==> src/rtl/comm_recv.sv <==
// Symbol-stream frame receiver: collects 32 DATA nibbles after an SOF into a
// 128-bit word and offers it to a downstream FIFO, counting words lost to a full FIFO.
module comm_recv #(
    parameter int TIMEOUT = 64
) (
    input  logic         clk,
    input  logic         rst_n,
    input  logic         rx_valid,
    input  logic [5:0]   rx_sym,
    input  logic         full,
    output logic         wr_en,
    output logic [127:0] dout,
    output logic         busy,
    output logic         frame_err,
    output logic [7:0]   drop_cnt
);

    localparam int GW = $clog2(TIMEOUT + 1);

    typedef enum logic [1:0] {
        ST_IDLE,
        ST_RECV,
        ST_WRITE
    } state_t;

    state_t        state, state_nxt;
    logic [4:0]    nib_idx, nib_nxt;
    logic [GW-1:0] gap_cnt, gap_nxt;
    logic [GW-1:0] gap_inc;
    logic          err_nxt;
    logic          store;
    logic          is_sof, is_data, is_abort;

    assign is_sof   = rx_valid && (rx_sym[5:4] == 2'b11);
    assign is_data  = rx_valid && (rx_sym[5:4] == 2'b01);
    assign is_abort = rx_valid && (rx_sym[5:4] == 2'b10);
    assign gap_inc  = gap_cnt + GW'(1);

    assign wr_en = (state == ST_WRITE) && !full;
    assign busy  = (state != ST_IDLE);

    always_comb begin
        state_nxt = state;
        nib_nxt   = nib_idx;
        gap_nxt   = gap_cnt;
        err_nxt   = 1'b0;
        store     = 1'b0;
        case (state)
            ST_IDLE: begin
                if (is_sof) begin
                    state_nxt = ST_RECV;
                    nib_nxt   = 5'd0;
                    gap_nxt   = '0;
                end
            end
            ST_RECV: begin
                if (is_sof) begin
                    nib_nxt = 5'd0;
                    gap_nxt = '0;
                    err_nxt = 1'b1;
                end else if (is_abort) begin
                    state_nxt = ST_IDLE;
                    err_nxt   = 1'b1;
                end else if (is_data) begin
                    // A DATA symbol always beats a coinciding timeout.
                    store   = 1'b1;
                    gap_nxt = '0;
                    if (nib_idx == 5'd31) begin
                        state_nxt = ST_WRITE;
                        nib_nxt   = 5'd0;
                    end else begin
                        nib_nxt = nib_idx + 5'd1;
                    end
                end else if (gap_inc == GW'(TIMEOUT)) begin
                    state_nxt = ST_IDLE;
                    gap_nxt   = '0;
                    err_nxt   = 1'b1;
                end else begin
                    gap_nxt = gap_inc;
                end
            end
            ST_WRITE: begin
                state_nxt = ST_IDLE;
            end
            default: begin
                state_nxt = ST_IDLE;
            end
        endcase
    end

    always_ff @(posedge clk or negedge rst_n) begin
        if (!rst_n) begin
            state     <= ST_IDLE;
            nib_idx   <= 5'd0;
            gap_cnt   <= '0;
            frame_err <= 1'b0;
            dout      <= '0;
            drop_cnt  <= 8'd0;
        end else begin
            state     <= state_nxt;
            nib_idx   <= nib_nxt;
            gap_cnt   <= gap_nxt;
            frame_err <= err_nxt;
            if (store) begin
                dout[{nib_idx, 2'b00} +: 4] <= rx_sym[3:0];
            end
            if ((state == ST_WRITE) && full && (drop_cnt != 8'hFF)) begin
                drop_cnt <= drop_cnt + 8'd1;
            end
        end
    end

endmodule

==> config.mk <==
export PLATFORM = ihp-sg13g2
export DESIGN_NAME = comm_recv
export DESIGN_NICKNAME = d
export VERILOG_FILES = /design/src/rtl/comm_recv.sv
export SDC_FILE = /design/constraint.sdc
export NUM_CORES = 1
export LEC_CHECK = 0
export BUFFER_PORTS_ARGS = -buffer_cell sg13g2_buf_2
export CORE_ASPECT_RATIO = 0.7
export CORE_MARGIN = 24
export CORE_UTILIZATION = 50
export CTS_CLUSTER_SIZE = 8
export DETAILED_ROUTE_END_ITERATION = 16
export GPL_TIMING_DRIVEN = 0
export PLACE_DENSITY = 0.76
export SYNTH_ARGS = -nofsm -noshare
export SYNTH_HDL_FRONTEND = slang
export SYNTH_SLANG_ARGS = --single-unit
==> constraint.sdc <==
create_clock -name clk -period 1.4 [get_ports clk]
set_input_delay 0.07 -clock clk [delete_from_list [all_inputs] [get_ports clk]]
set_output_delay 0.07 -clock clk [all_outputs]
set_load 0.01 [all_outputs]
==> ihp-sg13g2_excerpts/config.mk <==
# Excerpt of ihp-sg13g2/config.mk
# A value set with ?= is a default, which the design's own settings replace.
export DONT_USE_CELLS += \
sg13g2_lgcp_1 \
sg13g2_sighold \
sg13g2_slgcp_1 \
sg13g2_dfrbp_2
export CORE_MARGIN ?= 17.5
export PLACE_DENSITY ?= 0.65
export MIN_ROUTING_LAYER    ?= Metal2
export MAX_ROUTING_LAYER    ?= Metal5
==> ihp-sg13g2_excerpts/tech.lef <==
# Excerpt of ihp-sg13g2/lef/sg13g2_tech.lef
LAYER Metal1
  TYPE ROUTING ;
  DIRECTION HORIZONTAL ;
  PITCH 0.42 ;
  WIDTH 0.16 ;
END Metal1
LAYER Metal2
  TYPE ROUTING ;
  DIRECTION VERTICAL ;
  PITCH 0.48 ;
  WIDTH 0.20 ;
END Metal2
LAYER Metal3
  TYPE ROUTING ;
  DIRECTION HORIZONTAL ;
  PITCH 0.42 ;
  WIDTH 0.20 ;
END Metal3
LAYER Metal4
  TYPE ROUTING ;
  DIRECTION VERTICAL ;
  PITCH 0.48 ;
  WIDTH 0.20 ;
END Metal4
LAYER Metal5
  TYPE ROUTING ;
  DIRECTION HORIZONTAL ;
  PITCH 0.42 ;
  WIDTH 0.20 ;
END Metal5
# Excerpt of ihp-sg13g2/lef/sg13g2_stdcell.lef
SITE CoreSite
  CLASS CORE ;
  SIZE 0.48 BY 3.78 ;
END CoreSite
==> ihp-sg13g2_excerpts/setRC.tcl <==
# Excerpt of ihp-sg13g2/setRC.tcl
# kohm/um and pF/um, for estimates until the routed wires are extracted.
set_layer_rc -layer Metal2 -resistance 2.53519E-03 -capacitance 1.69121E-04
set_layer_rc -layer Metal3 -resistance 1.54329E-03 -capacitance 1.82832E-04
set_layer_rc -layer Metal4 -resistance 6.31424E-04 -capacitance 1.66454E-04
set_layer_rc -layer Metal5 -resistance 6.84051E-04 -capacitance 8.57431E-05
set_wire_rc -signal -resistance 2.07259E-03 -capacitance 1.73072E-04
set_wire_rc -clock -resistance 2.48603E-03 -capacitance 1.44812E-04
==> ihp-sg13g2_excerpts/cells.lib <==
/* Excerpt of the cell library that the flow read, with its values unchanged. It holds, for a
   selection of cell families, the type with the most instances after synthesis of the first run.
   Some cells of the worst setup path after layout of the first run are included. Delay tables are
   given for some arcs of that path, cut to the rows and columns near its slews and loads. Where
   several tables fit an arc's edges, the slowest sets its delay; tables that set no delay on this
   path are left out. Everything else is left out. */
/* ihp-sg13g2/lib/sg13g2_stdcell_typ_1p20V_25C.lib */
library (sg13g2_stdcell_typ_1p20V_25C) {
  delay_model : table_lookup;
  capacitive_load_unit (1,pf);
  leakage_power_unit : "1pW";
  time_unit : "1ns";
  voltage_unit : "1V";
  nom_temperature : 25;
  nom_voltage : 1.2;
  operating_conditions (sg13g2_stdcell_typ_1p20V_25C) {
    process : 1;
    temperature : 25;
    voltage : 1.2;
  }
  lu_table_template (TIMING_DELAY_7x7ds1) {
    variable_1 : input_net_transition;
    variable_2 : total_output_net_capacitance;
  }
  cell (sg13g2_and2_1) {
    area : 9.072;
    cell_leakage_power : 137.61;
    pin (X) {
      direction : "output";
      function : "(A*B)";
      timing () {
        related_pin : "A";
        timing_sense : positive_unate;
        timing_type : combinational;
        cell_rise (TIMING_DELAY_7x7ds1) {
          index_1 ("0.174, 0.3294");
          index_2 ("0.001, 0.0234, 0.039");
          values ( \
            "0.119611, 0.190195, 0.234048", \
            "0.149466, 0.222967, 0.266575" \
          );
        }
      }
    }
    pin (A) {
      direction : "input";
      capacitance : 0.00254256;
      rise_capacitance : 0.00254437;
      fall_capacitance : 0.00254074;
    }
    pin (B) {
      direction : "input";
      capacitance : 0.00253612;
      rise_capacitance : 0.0025895;
      fall_capacitance : 0.00248274;
    }
  }
  cell (sg13g2_buf_2) {
    area : 9.072;
    cell_leakage_power : 181.545;
    pin (X) {
      direction : "output";
      function : "A";
      timing () {
        related_pin : "A";
        timing_sense : positive_unate;
        timing_type : combinational;
        cell_rise (TIMING_DELAY_7x7ds1) {
          index_1 ("0.0186, 0.0966, 0.174");
          index_2 ("0.001, 0.0468");
          values ( \
            "0.0560683, 0.126202", \
            "0.0935084, 0.164723", \
            "0.117733, 0.190429" \
          );
        }
      }
    }
    pin (A) {
      direction : "input";
      capacitance : 0.00261926;
      rise_capacitance : 0.002663;
      fall_capacitance : 0.00257552;
    }
  }
  cell (sg13g2_buf_4) {
    area : 14.5152;
    pin (X) {
      direction : "output";
      function : "A";
      timing () {
        related_pin : "A";
        timing_sense : positive_unate;
        timing_type : combinational;
        cell_fall (TIMING_DELAY_7x7ds1) {
          index_1 ("0.0186, 0.0966");
          index_2 ("0.001, 0.0936");
          values ( \
            "0.0624446, 0.126646", \
            "0.0998451, 0.165055" \
          );
        }
      }
    }
    pin (A) {
      direction : "input";
      capacitance : 0.00370215;
      rise_capacitance : 0.0038592;
      fall_capacitance : 0.00354511;
    }
  }
  cell (sg13g2_dfrbpq_1) {
    area : 48.9888;
    cell_leakage_power : 510.516;
    pin (Q) {
      direction : "output";
      function : "IQ";
    }
    pin (CLK) {
      direction : "input";
      capacitance : 0.00276968;
      rise_capacitance : 0.00296935;
      fall_capacitance : 0.00253673;
    }
    pin (D) {
      direction : "input";
      capacitance : 0.00141962;
      rise_capacitance : 0.00140953;
      fall_capacitance : 0.00142972;
    }
    pin (RESET_B) {
      direction : "input";
      capacitance : 0.00508666;
      rise_capacitance : 0.00509659;
      fall_capacitance : 0.00507838;
    }
    ff (IQ,IQN) {
      clear : "RESET_B'";
      clocked_on : "CLK";
      next_state : "D";
    }
  }
  cell (sg13g2_dlygate4sd3_1) {
    area : 16.3296;
    pin (X) {
      direction : "output";
      function : "A";
      timing () {
        related_pin : "A";
        timing_sense : positive_unate;
        timing_type : combinational;
        cell_fall (TIMING_DELAY_7x7ds1) {
          index_1 ("0.0186, 0.0966, 0.174");
          index_2 ("0.001, 0.0234");
          values ( \
            "0.35893, 0.437052", \
            "0.402075, 0.480173", \
            "0.438218, 0.516379" \
          );
        }
      }
    }
    pin (A) {
      direction : "input";
      capacitance : 0.00150175;
      rise_capacitance : 0.00148316;
      fall_capacitance : 0.00152035;
    }
  }
  cell (sg13g2_mux2_1) {
    area : 18.144;
    cell_leakage_power : 246.339;
    pin (X) {
      direction : "output";
      function : "(!S*A0)+(S*A1)";
      timing () {
        related_pin : "S";
        timing_sense : negative_unate;
        timing_type : combinational;
        when : "(A0 * !A1)";
        cell_fall (TIMING_DELAY_7x7ds1) {
          index_1 ("0.0186, 0.0966");
          index_2 ("0.001, 0.0234");
          values ( \
            "0.138607, 0.204684", \
            "0.171992, 0.237997" \
          );
        }
      }
    }
    pin (A0) {
      direction : "input";
      capacitance : 0.00278055;
      rise_capacitance : 0.00282301;
      fall_capacitance : 0.00273808;
    }
    pin (A1) {
      direction : "input";
      capacitance : 0.00288461;
      rise_capacitance : 0.0029269;
      fall_capacitance : 0.00284232;
    }
    pin (S) {
      direction : "input";
      capacitance : 0.00505031;
      rise_capacitance : 0.00509659;
      fall_capacitance : 0.00500403;
    }
  }
  cell (sg13g2_nand2b_1) {
    area : 9.072;
    pin (Y) {
      direction : "output";
      function : "!(!A_N*B)";
      timing () {
        related_pin : "A_N";
        timing_sense : positive_unate;
        timing_type : combinational;
        cell_fall (TIMING_DELAY_7x7ds1) {
          index_1 ("0.0966, 0.174");
          index_2 ("0.001, 0.0234");
          values ( \
            "0.0948581, 0.191487", \
            "0.11484, 0.211766" \
          );
        }
      }
    }
    pin (A_N) {
      direction : "input";
      capacitance : 0.00224218;
      rise_capacitance : 0.0022721;
      fall_capacitance : 0.00221226;
    }
    pin (B) {
      direction : "input";
      capacitance : 0.00302537;
      rise_capacitance : 0.00314371;
      fall_capacitance : 0.00290704;
    }
  }
  cell (sg13g2_nor4_2) {
    area : 21.7728;
    pin (Y) {
      direction : "output";
      function : "!(A+B+C+D)";
      timing () {
        related_pin : "B";
        timing_sense : negative_unate;
        timing_type : combinational;
        cell_rise (TIMING_DELAY_7x7ds1) {
          index_1 ("0.0186, 0.0966");
          index_2 ("0.001, 0.0468");
          values ( \
            "0.106402, 0.381209", \
            "0.131772, 0.407908" \
          );
        }
      }
    }
    pin (A) {
      direction : "input";
      capacitance : 0.00575888;
      rise_capacitance : 0.00569235;
      fall_capacitance : 0.0058254;
    }
    pin (B) {
      direction : "input";
      capacitance : 0.00571716;
      rise_capacitance : 0.00569981;
      fall_capacitance : 0.0057345;
    }
    pin (C) {
      direction : "input";
      capacitance : 0.00567206;
      rise_capacitance : 0.00570015;
      fall_capacitance : 0.00564397;
    }
    pin (D) {
      direction : "input";
      capacitance : 0.00553397;
      rise_capacitance : 0.00571868;
      fall_capacitance : 0.00534926;
    }
  }
}
* Word level (Yosys, flattened, before mapping)
Cells that the tools add are included.
** Word-level totals
- Word-level logic and storage cells :: 68
- Register bits :: 151
- Input port bits :: 10
- Output and inout port bits :: 139
** Operators by class
- Shift-type cells :: 2
- Eq/ne operators :: 14
- Multiplexer cells :: 29
- $add $sub $neg :: 4
- Reductions and logical operators :: 13
** Operators with widths (number)
- bitwise mux 128 bit :: 1
- variable shift 4 x 9 -> 128 bit (first input constant) :: 1
- indexed part select 4 x 9 -> 128 bit :: 1
- 2-to-1 mux 7 bit :: 5
- 2-to-1 mux 5 bit :: 5
- one-hot mux 7 bit (2 select lines) :: 1
- 2-to-1 mux 2 bit :: 6
- one-hot mux 5 bit (2 select lines) :: 1
- 2-to-1 mux 1 bit :: 9
- negator 7 -> 9 bit :: 1
- adder 8 x 1 -> 8 bit (second input constant) :: 1
- != test 4 bit (second input constant) :: 2
- != test 8 bit (second input constant) :: 1
- AND reduction 4 bit :: 2
- adder 7 x 1 -> 7 bit (second input constant) :: 1
- == test 7 bit (second input constant) :: 1
- == test 2 bit (second input constant) :: 3
- logical AND 1 bit :: 6
- != test 3 bit (second input constant) :: 2
- adder 5 x 1 -> 5 bit (second input constant) :: 1
- == test 5 bit (second input constant) :: 1
- == test 2 x 1 -> 1 bit (second input constant) :: 2
- != test 2 bit (second input constant) :: 2
- one-hot mux 2 bit (2 select lines) :: 1
- 4 further kinds :: 5

* Logic depth before layout (Yosys ltp)
Gate-level depths: netlist of the first run.
- Word-level depth :: 7
- Depth in mapped cells :: 8
- Gate-level depth less buffers :: 4

* Least setup slack after synthesis of the first run
Ideal clock, no wire load.
- Path kind :: flip-flop to flip-flop
- Start point :: register state[1]
- End point :: register dout[64]
- Stages on the path, launching flop included :: 8
- Period minus slack after synthesis :: 1.143 ns
- Path buffers :: 3
- Required time :: 1.278 ns
- Arrival time :: 1.020 ns
- Slack :: 0.257 ns
- Setup time :: 0.122 ns
- Cells stage by stage :: dfrbpq_1 -> buf_16 -> nand3b_1 -> buf_4 -> nor4_2 -> and3_1 -> buf_2 -> mux2_1
** On the way
- Cells in the longest elaborated chain, start to end :: 2
** Ends and longest elaborated chain
- from (decl) :: RTL line 26 : state_t state, state_nxt;
- from (signal assigned) :: RTL line 100 : state <= state_nxt;
- == test 2 x 1 -> 1 bit :: RTL line 48 : case (state)
- 2-to-1 mux 1 bit :: RTL line 48
- to (signal, indexed assignment) :: RTL line 105 : dout[{nib_idx, 2'b00} +: 4] <= rx_sym[3:0];
- to (decl) :: RTL line 12 : output logic [127:0] dout,
No other way between the ends.
A chain may end at the register's enable or synchronous reset.

* Worst setup path in the final report of the first run
- Start point :: input rx_sym[5]
- End point :: register dout[49]
** On the way
- Cells in the longest elaborated chain, start to end :: 6
- Elaborated cells between the ends (all ways) :: 10
- Those cells by class :: eq/ne: 3; mux: 4; reduce/logical: 3
** Ends and longest elaborated chain
- from (decl) :: RTL line 9 : input logic [5:0] rx_sym,
- == test 2 x 1 -> 1 bit :: RTL line 35 : assign is_data = rx_valid && (rx_sym[5:4] == 2'b01);
- logical AND 1 bit :: RTL line 35
- 2-to-1 mux 1 bit :: RTL line 64 : end else if (is_data) begin
- 2-to-1 mux 1 bit :: RTL line 61 : end else if (is_abort) begin
- 2-to-1 mux 1 bit * :: RTL line 57 : if (is_sof) begin
- 2-to-1 mux 1 bit * :: RTL line 48
Every way passes the cells marked *; elsewhere a longest branch is shown, timed or not.

* Use of the excerpt's cells after synthesis of the first run
** Instances and area
- dfrbpq_1 :: number 151, area 7397.3 sq um
- mux2_1 :: number 130, area 2358.7 sq um
- and2_1 :: number 20, area 181.4 sq um
- buf_2 :: number 19, area 172.4 sq um
- buf_4 :: number 13, area 188.7 sq um
- nand2b_1 :: number 8, area 72.6 sq um
- nor4_2 :: number 5, area 108.9 sq um
- types not in the excerpt (29) :: number 159, area 1654.7 sq um
- total :: number 505, area 12134.7 sq um

* Slew, load and delay along the final worst setup path of the first run
Loads are pin plus wire capacitance. Wire resistance can move a delay away from a plain table lookup.
** Start of the path
- Path kind :: input port to flip-flop
- Input arrival :: 0.0700 ns
** Arcs
- dlygate4sd3_1 :: timing arc A to X, transitions fall to fall, input wire delay 0.0000 ns, slew at the input 0.0001 ns, load capacitance 0.0066 pF, arc delay 0.3683 ns, arrival at the output 0.4384 ns
- buf_4 :: timing arc A to X, transitions fall to fall, input wire delay 0.0001 ns, slew at the input 0.0469 ns, load capacitance 0.0117 pF, arc delay 0.0834 ns, arrival at the output 0.5219 ns
- buf_1 :: timing arc A to X, transitions fall to fall, input wire delay 0.0001 ns, slew at the input 0.0247 ns, load capacitance 0.0361 pF, arc delay 0.1388 ns, arrival at the output 0.6608 ns
- nand2b_1 :: timing arc A_N to Y, transitions fall to fall, input wire delay 0.0005 ns, slew at the input 0.1170 ns, load capacitance 0.0108 pF, arc delay 0.1422 ns, arrival at the output 0.8034 ns
- buf_1 :: timing arc A to X, transitions fall to fall, input wire delay 0.0001 ns, slew at the input 0.0750 ns, load capacitance 0.0048 pF, arc delay 0.0859 ns, arrival at the output 0.8894 ns
- buf_1 :: timing arc A to X, transitions fall to fall, input wire delay 0.0001 ns, slew at the input 0.0262 ns, load capacitance 0.0096 pF, arc delay 0.0771 ns, arrival at the output 0.9665 ns
- nor4_2 :: timing arc B to Y, transitions fall to rise, input wire delay 0.0002 ns, slew at the input 0.0386 ns, load capacitance 0.0148 pF, arc delay 0.1959 ns, arrival at the output 1.1626 ns
- and2_1 :: timing arc A to X, transitions rise to rise, input wire delay 0.0001 ns, slew at the input 0.1789 ns, load capacitance 0.0074 pF, arc delay 0.1408 ns, arrival at the output 1.3034 ns
- buf_2 :: timing arc A to X, transitions rise to rise, input wire delay 0.0001 ns, slew at the input 0.0467 ns, load capacitance 0.0259 pF, arc delay 0.1078 ns, arrival at the output 1.4113 ns
- mux2_1 :: timing arc S to X, transitions rise to fall, input wire delay 0.0003 ns, slew at the input 0.0627 ns, load capacitance 0.0090 pF, arc delay 0.1810 ns, arrival at the output 1.5926 ns
** At the end point
- Arrival time :: 1.5928 ns
- Required time :: 1.6397 ns
- Slack :: 0.0470 ns

==> results.ini, run 1 <==
[timing]
drv_fanout = 1
whs_ps = 21.0
timing.fmax_mhz = 739
setup_viol = 0
hold_violations = 0
drv_slew = 0
slew_headroom_pct = 88.3
finClkSkew_ps = 7.90
finalCriticalPeriod_ps = 1350
fin_crit_sh_pct = 96.6
worstMarginPinSlew_ps = 293

[critical_path]
worstReg2RegEnd = dout[49]$_DFFE_PN0P_
cp.arrival_ps = 1590
worst_ep_required_time_ps = 1640
worstSetupPathType = input pin to flip-flop
critPathCaptureType = flip-flop
worstSetupEndpoint = dout[49]$_DFFE_PN0P_
crit_slowest_cell = dlygate4sd3_1
rrSetupSlack_ps = 60
max_stage_delay_ps = 370
r2r_start = state[0]$_DFFE_PN0P_
crit_start = rx_sym[5]
worstSetupStartpointType = input pin
crit_chain = dlygate4sd3_1 -> buf_4 -> buf_1 -> nand2b_1 -> buf_1 -> buf_1 -> nor4_2 -> and2_1 -> buf_2 -> mux2_1
reg2reg_depth = 9
critPathMaxFanout = 8
critPathMostFrequentCell = buf_1

[layout]
seq_area_um2 = 7400
final.fill_count = 1011
area_growth_pct = 29.0
antennaDiodeCount = 0
layout-drive-gt1-share_pct = 35.8
layout.nets = 777
multi_input_area_um2 = 4150
fin_util_pct = 67.6

[hold_path]
worstHoldStart = rx_sym[1]
min_path_cells = 3
hold_class = input pin to flip-flop

[synth]
yosys_register_bits = 151
yosysWarningCount = 1
synth-simple-area-share_pct = 11.7
synth_mux_area_share_pct = 19.6
synth_cell_types = 36
yosysSeqAreaShare_pct = 61.0
synthXorXnorAreaFrac_pct = 0.478
synth.area.top_cells = dfrbpq_1, mux2_1, buf_4
syn_area_um2 = 12100
synth_ff_type = dfrbpq_1
synth_compound_area_share_pct = 2.39
synth_comb_area_leader = multiplexers
synthesis.nets = 515
synth_top_area_share_pct = 61.0
synth_top_cell_by_area = dfrbpq_1
syn_avg_cell_area_um2 = 24.0
yosysMostFrequentCell = dfrbpq_1
syn_inst = 505
synth_top_cells_by_count = dfrbpq_1, mux2_1, and2_1

[cts]
cts.sinks = 151
tritoncts = done
clock_path_buffers = 3
cts_made_buffers = 49
htree_levels = 5
root_buffer = buf_8
clkLatencyLatePin_ps = 370
clkSlewWorstSetupHoldPaths_ps = 30

[place]
io_buffers = 145
place_congestion = 0.549
place_hpwl_um = 21400

[power]
powerDensity_nw_per_um2 = 786
finalPower_mw = 12.3
ir_drop_mv = 10.6
p_leak_nw = 608

[die]
core_area_um2 = 23200
num_rows = 33
initial_utilization_pct = 52.4
taps = 0
io_pins = 149
die_y_um = 178
die_w_um = 234
die_area_um2 = 41800

[status]
status = complete, but fails checks
violations = fanout limit

[routing]
drt_iter0_drc = 244
drt-total-wl_um = 27900
post-route-drc-count = 0
num_vias = 4769
vias_per_cell = 6.16
wire_per_inst_um = 36.1
drt_first_pass_iters = 4
route.antenna.remaining_nets = 0

[global_routing]
grt_overflow = 0
antenna_found_initial = 0
grt_max_degree = 17
grt_usage_pct = 8.79
grt_pass1_wl_um = 40700
grt_pass1_vias = 5206

[flow_run]
maxCapViolCount = 0

-- power by group --
part,switching [mW],internal [mW]
Combinational,0.596,0.470
Sequential,0.104,6.23
Clock,1.50,3.40
Total,2.20,10.1
-- critical path: cells and delay by family --
kind                   cells  cell delay, ps
AND/OR/NAND/NOR            3             480
buffers and inverters      6             870
multiplexers               1             180
-- layout make-up --
class,instances,share of cell area (%)
sequential,151,47.3
buffer,46,3.54
inverter,6,0.209
clock inverter,9,0.313
timing repair buffer,212,12.6
multi-input combinational,301,26.5
clock buffer,49,9.61
-- repair_timing --
| action | 4_1_cts | 5_1_grt |
|---|---|---|
| endpoints found under the hold margin | 3 | 0 |
| gates cloned | 0 | 0 |
| hold buffers | 4 | 0 |
| setup buffers | 8 | 9 |
| endpoints found under the setup margin | 95 | 85 |
| pin swaps | 7 | 7 |
| gates resized for setup | 7 | 12 |
-- worst min path at each step --
| stage | to | slack [ps] |
|---|---|---|
| finish | dout[117]$_DFFE_PN0P_ | 20 |
| global route | dout[47]$_DFFE_PN0P_ | 20 |
| CTS | dout[47]$_DFFE_PN0P_ | 20 |
| detailed placement | nib_idx[1]$_DFFE_PN0P_ | 240 |
| global placement | nib_idx[3]$_DFFE_PN0P_ | 270 |
| floorplan | dout[0]$_DFFE_PN0P_ | 170 |
-- placed cells by master, fill, tap and decap left out, types with 7 or more instances in the layout --
cell type  count
buf_8         40
buf_4         16
o21ai_1       11
nor2b_1        8
buf_2        168
and2_1        20
nor2_1        13
mux2_1       130
nand2_1       13
dfrbpq_1     149
buf_16        18
nand2b_1       7
nor3_1        10
nand3_1        8
a21oi_1       14
inv_1         15
buf_1         61
nor2_2        11
-- cell families after synthesis --
group	Yosys count
buf+inv	53
flops	151
compound gates	30
xor+xnor	4
mux	131
simple gates	136
-- per-layer routing --
layer,share of wire [%],track usage [%],vias up,routed length (um)
Metal1,-,-,2408,-
Metal2,49,19.7,2269,13600
Metal3,49,15.7,92,13800
Metal4,1.8,0.128,0,504
Metal5,0,0,-,0
-- through the flow --
step | TNS [ps] | area [um^2] | setup WS (ps) | cells
final | 0 | 15700 | 47.0 | 774
after global placement | -92730 | 13500 | -668 | 650
after CTS | 0 | 15500 | 2.03 | 766
after floorplan | 0 | 12100 | 257 | 505
after global routing | -1.57 | 15700 | -1.57 | 774
after detailed placement | -6690 | 13800 | -169 | 696
-- flip-flops by register name, indices dropped and copies added (netlist names) --
name and flops:
gap_cnt 7, nib_idx 5, dout 128, state 2, frame_err 1, drop_cnt 8
(Power assumes the default switching activity.)
==> run 2: changes to the inputs <==
--- a/config.mk
+++ b/config.mk
@@ -6,7 +6,7 @@
 export NUM_CORES = 1
 export LEC_CHECK = 0
 export BUFFER_PORTS_ARGS = -buffer_cell sg13g2_buf_2
-export CORE_ASPECT_RATIO = 0.7
+export CORE_ASPECT_RATIO = 0.9
 export CORE_MARGIN = 24
 export CORE_UTILIZATION = 50
 export CTS_CLUSTER_SIZE = 8
==> run 2 against run 1 <==
The run still ends with fanout limit unresolved. Critical path depth decreased by 1. Utilization decreased by 1.3 points. Power about the same. Via count decreased by 2.0%. Register-to-register slack about the same. Sequential share of layout area increased by 0.082 points. Flip-flop and latch count unchanged. Combinational power about the same. Worst hold slack improved by 8.3 ps. Routed wire length decreased by 4.8%. Clock power about the same. Largest cell class unchanged.
==> results.ini, run 2 (synthesis gave the netlist of run 1 again) <==
[status]
status = complete, but fails checks
violations = fanout limit

[cts]
clkSlewWorstSetupHoldPaths_ps = 30
clock_path_buffers = 3
cts.sinks = 151
root_buffer = buf_8
cts_made_buffers = 49
clkLatencyLatePin_ps = 370
htree_levels = 5
tritoncts = done

[critical_path]
crit_slowest_cell = dlygate4sd3_1
r2r_start = state[1]$_DFFE_PN0P_
critPathMostFrequentCell = buf_4
critPathCaptureType = flip-flop
worstSetupStartpointType = input pin
rrSetupSlack_ps = 50
worst_ep_required_time_ps = 1650
cp_num_buf_inv = 5
worstSetupPathType = input pin to flip-flop
crit_chain = dlygate4sd3_1 -> buf_4 -> buf_1 -> nand2b_2 -> buf_4 -> buf_4 -> or4_1 -> nor2_2 -> mux2_1
reg2reg_depth = 8
critPathMaxFanout = 8
worstReg2RegEnd = dout[56]$_DFFE_PN0P_
cp.arrival_ps = 1610
crit_family = buffers and inverters
max_stage_delay_ps = 370

[routing]
drt_first_pass_iters = 4
route.antenna.remaining_nets = 0
wire_per_inst_um = 34.6
drt_iter0_drc = 221
post-route-drc-count = 0
vias_per_cell = 6.08
num_vias = 4673
drt-total-wl_um = 26600

[global_routing]
antenna_found_initial = 0
grt_max_degree = 17
grt_pass1_wl_um = 39700
grt_overflow = 0
grt_pass1_vias = 5024
grt_usage_pct = 8.51

[layout]
layout_common_cells = buf_2, dfrbpq_1, mux2_1
final_common_cell = buf_2
antennaDiodeCount = 0
top_register = dout
layout-drive-gt1-share_pct = 36.3
largest_register_ffs = 128
final.fill_count = 1057
top_regs = dout: 128 flops, drop_cnt: 8 flops, gap_cnt: 7 flops
final_cell_area_um2 = 15600
area_growth_pct = 28.8
layout.nets = 772

[timing]
fin_crit_sh_pct = 96.9
timing.fmax_mhz = 737
finClkSkew_ps = 8.93
drv_slew = 0
setup_viol = 0
rsz0062_at_grt = no
tns_ps = 0
hold_violations = 0
drv_fanout = 1
slew_headroom_pct = 89.4
whs_ps = 29.4
finalCriticalPeriod_ps = 1360
worstMarginPinSlew_ps = 265

[hold_path]
worstHoldStart = rx_sym[3]
hold_class = input pin to flip-flop
hold_end = dout[35]$_DFFE_PN0P_
min_path_cells = 3

[power]
p_leak_nw = 633
p_sw_mw = 2.19
switching_share_pct = 17.8
powerDensity_nw_per_um2 = 787
seqPwrFrac_pct = 51.6
clkPwrFrac_pct = 39.9
ir_drop_mv = 19.5
combPwrFrac_pct = 8.5
finalPower_mw = 12.3
p_int_mw = 10.1

[die]
num_rows = 38
die_y_um = 196
initial_utilization_pct = 51.5
die_area_um2 = 41500
die_w_um = 212
taps = 0
io_pins = 149
core_area_um2 = 23600

[flow_run]
maxCapViolCount = 0

[place]
io_buffers = 145
place_congestion = 0.560
place_hpwl_um = 20400
place_area_um2 = 13800

run 2: cell types whose count changed in the layout (fill, tap and decap cells not counted), sizes merged:
cell | before | now
buf | 303 | 298
run 2: worst max-delay path by stage:
| stage | start | endpoint | slack, ps | depth (start not counted) |
|---|---|---|---|---|
| after floorplan | state[1]$_DFFE_PN0P_ | dout[64]$_DFFE_PN0P_ | 260 | 7 |
| after global placement | rst_n | drop_cnt[1]$_DFFE_PN0P_ | -650 | 1 |
| after detailed placement | state[0]$_DFFE_PN0P_ | dout[125]$_DFFE_PN0P_ | -210 | 9 |
| after CTS | nib_idx[1]$_DFFE_PN0P_ | dout[70]$_DFFE_PN0P_ | 1 | 9 |
| after global routing | rx_sym[5] | dout[112]$_DFFE_PN0P_ | 2 | 9 |
| final | rx_sym[5] | dout[112]$_DFFE_PN0P_ | 40 | 9 |
run 2: power by group through the flow:
stage | clock network, mW | registers (mW) | logic (mW)
floorplan | 0 | 6.40 | 0.522
global placement | 0 | 6.40 | 0.924
detailed placement | 0 | 6.39 | 1.00
CTS | 4.93 | 6.35 | 1.02
global route | 5.13 | 6.37 | 1.14
finish | 4.91 | 6.35 | 1.04
run 2: repair_timing:
action | in CTS | in global routing
gates resized for setup | 8 | 11
setup buffers | 3 | 10
setup endpoints to repair | 80 | 65
hold endpoints to repair | 3 | 0
pin swaps | 6 | 12
hold buffers | 4 | 0
run 2: worst min-delay path, delay by kind of cell:
kind / cells / cell delay, ps
buffers and inverters: 2 / 170
muxes: 1 / 120
run 2: layout make-up:
cell class                      count  area, um^2  share of cell area, %
Inverter                            6        32.7                  0.209
Multi-Input combinational cell    301        4160                   26.6
Clock buffer                       49        1500                   9.63
Sequential cell                   151        7400                   47.4
Buffer                             47         572                   3.66
Timing Repair Buffer              206        1910                   12.2
Clock inverter                      9        49.0                  0.314
run 2: metal layers:
layer	vias to the layer above	wire, um	global-route usage [%]
Metal5	-	0	0
Metal3	62	11900	13.8
Metal4	0	482	0.0942
Metal1	2396	-	-
Metal2	2215	14200	20.9
run 2: per-stage QoR:
step / cells / utilization [%] / worst slack (ps)
global placement: 650 / 57.0 / -653
global route: 769 / 66.3 / 1.88
floorplan: 505 / - / 257
detailed placement: 694 / 58.4 / -215
finish: 769 / 66.3 / 42.8
CTS: 759 / 65.6 / 0.967
==> run 3: changes to the inputs <==
--- a/config.mk
+++ b/config.mk
@@ -12,7 +12,9 @@
 export CTS_CLUSTER_SIZE = 8
 export DETAILED_ROUTE_END_ITERATION = 16
 export GPL_TIMING_DRIVEN = 0
+export HOLD_SLACK_MARGIN = 0.1
 export PLACE_DENSITY = 0.76
+export SKIP_CTS_REPAIR_TIMING = 1
 export SYNTH_ARGS = -nofsm -noshare
 export SYNTH_HDL_FRONTEND = slang
 export SYNTH_SLANG_ARGS = --single-unit
==> run 3 against run 2 <==
The run still ends with fanout limit unresolved. Clock skew down 1.5 ps. Critical path depth fell by 1. First-iteration DRC count shrank 9.0%. Die area unchanged. Largest power group unchanged.
==> results.ini, run 3 (synthesis gave the netlist of run 1 again) <==
[die]
initial_utilization_pct = 51.5
taps = 0
die_y_um = 196
core_area_um2 = 23600
io_pins = 149
num_rows = 38
die_w_um = 212
die_area_um2 = 41500

[routing]
drt_first_pass_iters = 4
wl_metal2_um = 14500
route.antenna.remaining_nets = 0
wl_metal3_um = 11900
drt-total-wl_um = 26800
wl_metal4_um = 409
wire_per_inst_um = 34.5
post-route-drc-count = 0
num_vias = 4710
vias_per_cell = 6.07
drt_iter0_drc = 201

[place]
place_hpwl_um = 20400
place_congestion = 0.560
io_buffers = 145

[power]
p_leak_nw = 629
finalPower_mw = 12.3
ir_drop_mv = 31.7
powerDensity_nw_per_um2 = 783

[critical_path]
cp.depth = 8
crit_family = simple AND/OR/NAND/NOR gates
cp.arrival_ps = 1590
critPathMostFrequentCell = buf_4
rrSetupSlack_ps = 60
max_stage_delay_ps = 200
worstSetupEndpoint = dout[121]$_DFFE_PN0P_
reg2reg_depth = 8
worstSetupStartpointType = flip-flop
r2r_start = state[1]$_DFFE_PN0P_
crit_slowest_cell = dfrbpq_1
critPathMaxFanout = 8
crit_chain = buf_16 -> nand3b_1 -> buf_4 -> buf_4 -> buf_4 -> or3_1 -> nor2_2 -> mux2_1
cp_num_buf_inv = 4
worstReg2RegEnd = dout[121]$_DFFE_PN0P_
worst_ep_required_time_ps = 1650
crit_start = state[1]$_DFFE_PN0P_
worstSetupPathType = flip-flop to flip-flop
critPathCaptureType = flip-flop

[timing]
worstMarginPinSlew_ps = 264
setup_viol = 0
fin_crit_sh_pct = 95.7
timing.fmax_mhz = 746
slew_headroom_pct = 89.5
finalCriticalPeriod_ps = 1340
hold_violations = 0
drv_fanout = 1
drv_slew = 0
finClkSkew_ps = 7.41
whs_ps = 163

[layout]
largest_register_ffs = 128
layout.nets = 779
layout-drive-gt1-share_pct = 35.8
layout_common_cells = buf_2, dfrbpq_1, mux2_1
antennaDiodeCount = 0
final.fill_count = 1053
top_regs = dout: 128 flops, drop_cnt: 8 flops, gap_cnt: 7 flops
final_common_cell = buf_2
top_register = dout
area_growth_pct = 29.4

[global_routing]
grt_pass1_vias = 4996
grt_usage_pct = 8.49
grt_pass1_wl_um = 39500
grt_max_degree = 17
antenna_found_initial = 0
grt_overflow = 0

[cts]
clkLatencyLatePin_ps = 370
cts_made_buffers = 49
clkSlewWorstSetupHoldPaths_ps = 20
cts.sinks = 151
htree_levels = 5
tritoncts = done
root_buffer = buf_8
clock_path_buffers = 3

[flow_run]
maxCapViolCount = 0

[status]
status = complete, but fails checks
violations = fanout limit

[hold_path]
hold_class = input pin to asynchronous set/reset pin

-- run 3: worst min-delay path: cells and delay by family --
| family | cells | cell delay (ps) |
|---|---|---|
| buffers and inverters | 3 | 330 |
-- run 3: worst min-delay path by stage --
stage	from	endpoint	slack, ps	cells past startpoint
floorplan	rst_n	dout[0]$_DFFE_PN0P_	170	0
finish	rst_n	dout[121]$_DFFE_PN0P_	160	3
global route	rst_n	dout[121]$_DFFE_PN0P_	140	3
CTS	rx_sym[5]	nib_idx[1]$_DFFE_PN0P_	-140	2
global placement	gap_cnt[6]$_DFFE_PN0P_	gap_cnt[6]$_DFFE_PN0P_	270	1
detailed placement	rx_sym[5]	nib_idx[1]$_DFFE_PN0P_	240	2
-- run 3: where the power goes --
| group | internal (mW) | total, mW | switching, mW |
|---|---|---|---|
| Clock | 3.40 | 4.91 | 1.50 |
| Combinational | 0.473 | 1.05 | 0.576 |
| Sequential | 6.23 | 6.35 | 0.115 |
-- run 3: layout make-up --
class	instances	area, um^2	share of cell area (%)
buffer	47	562	3.58
clock buffer	49	1500	9.58
clock inverter	9	49.0	0.312
inverter	6	32.7	0.208
multi-input combinational	301	4150	26.4
sequential	151	7400	47.1
timing repair buffer	213	2010	12.8
-- run 3: routing by layer --
metal | share of wire, % | global-route usage, %
Metal5 | 0.11 | 0
Metal4 | 1.5 | 0.0942
Metal3 | 44 | 13.7
Metal2 | 54 | 20.8
-- run 3: through the flow --
stage	util (%)	setup TNS, ps	instance area, um^2	instances	worst slack (ps)
after floorplan	-	0	12100	505	257
after global placement	57.0	-91960	13500	650	-653
after detailed placement	58.4	-7230	13800	694	-215
after CTS	65.0	-6640	15300	752	-215
after global routing	66.6	-24.1	15700	776	-10.6
final	66.6	0	15700	776	60.0
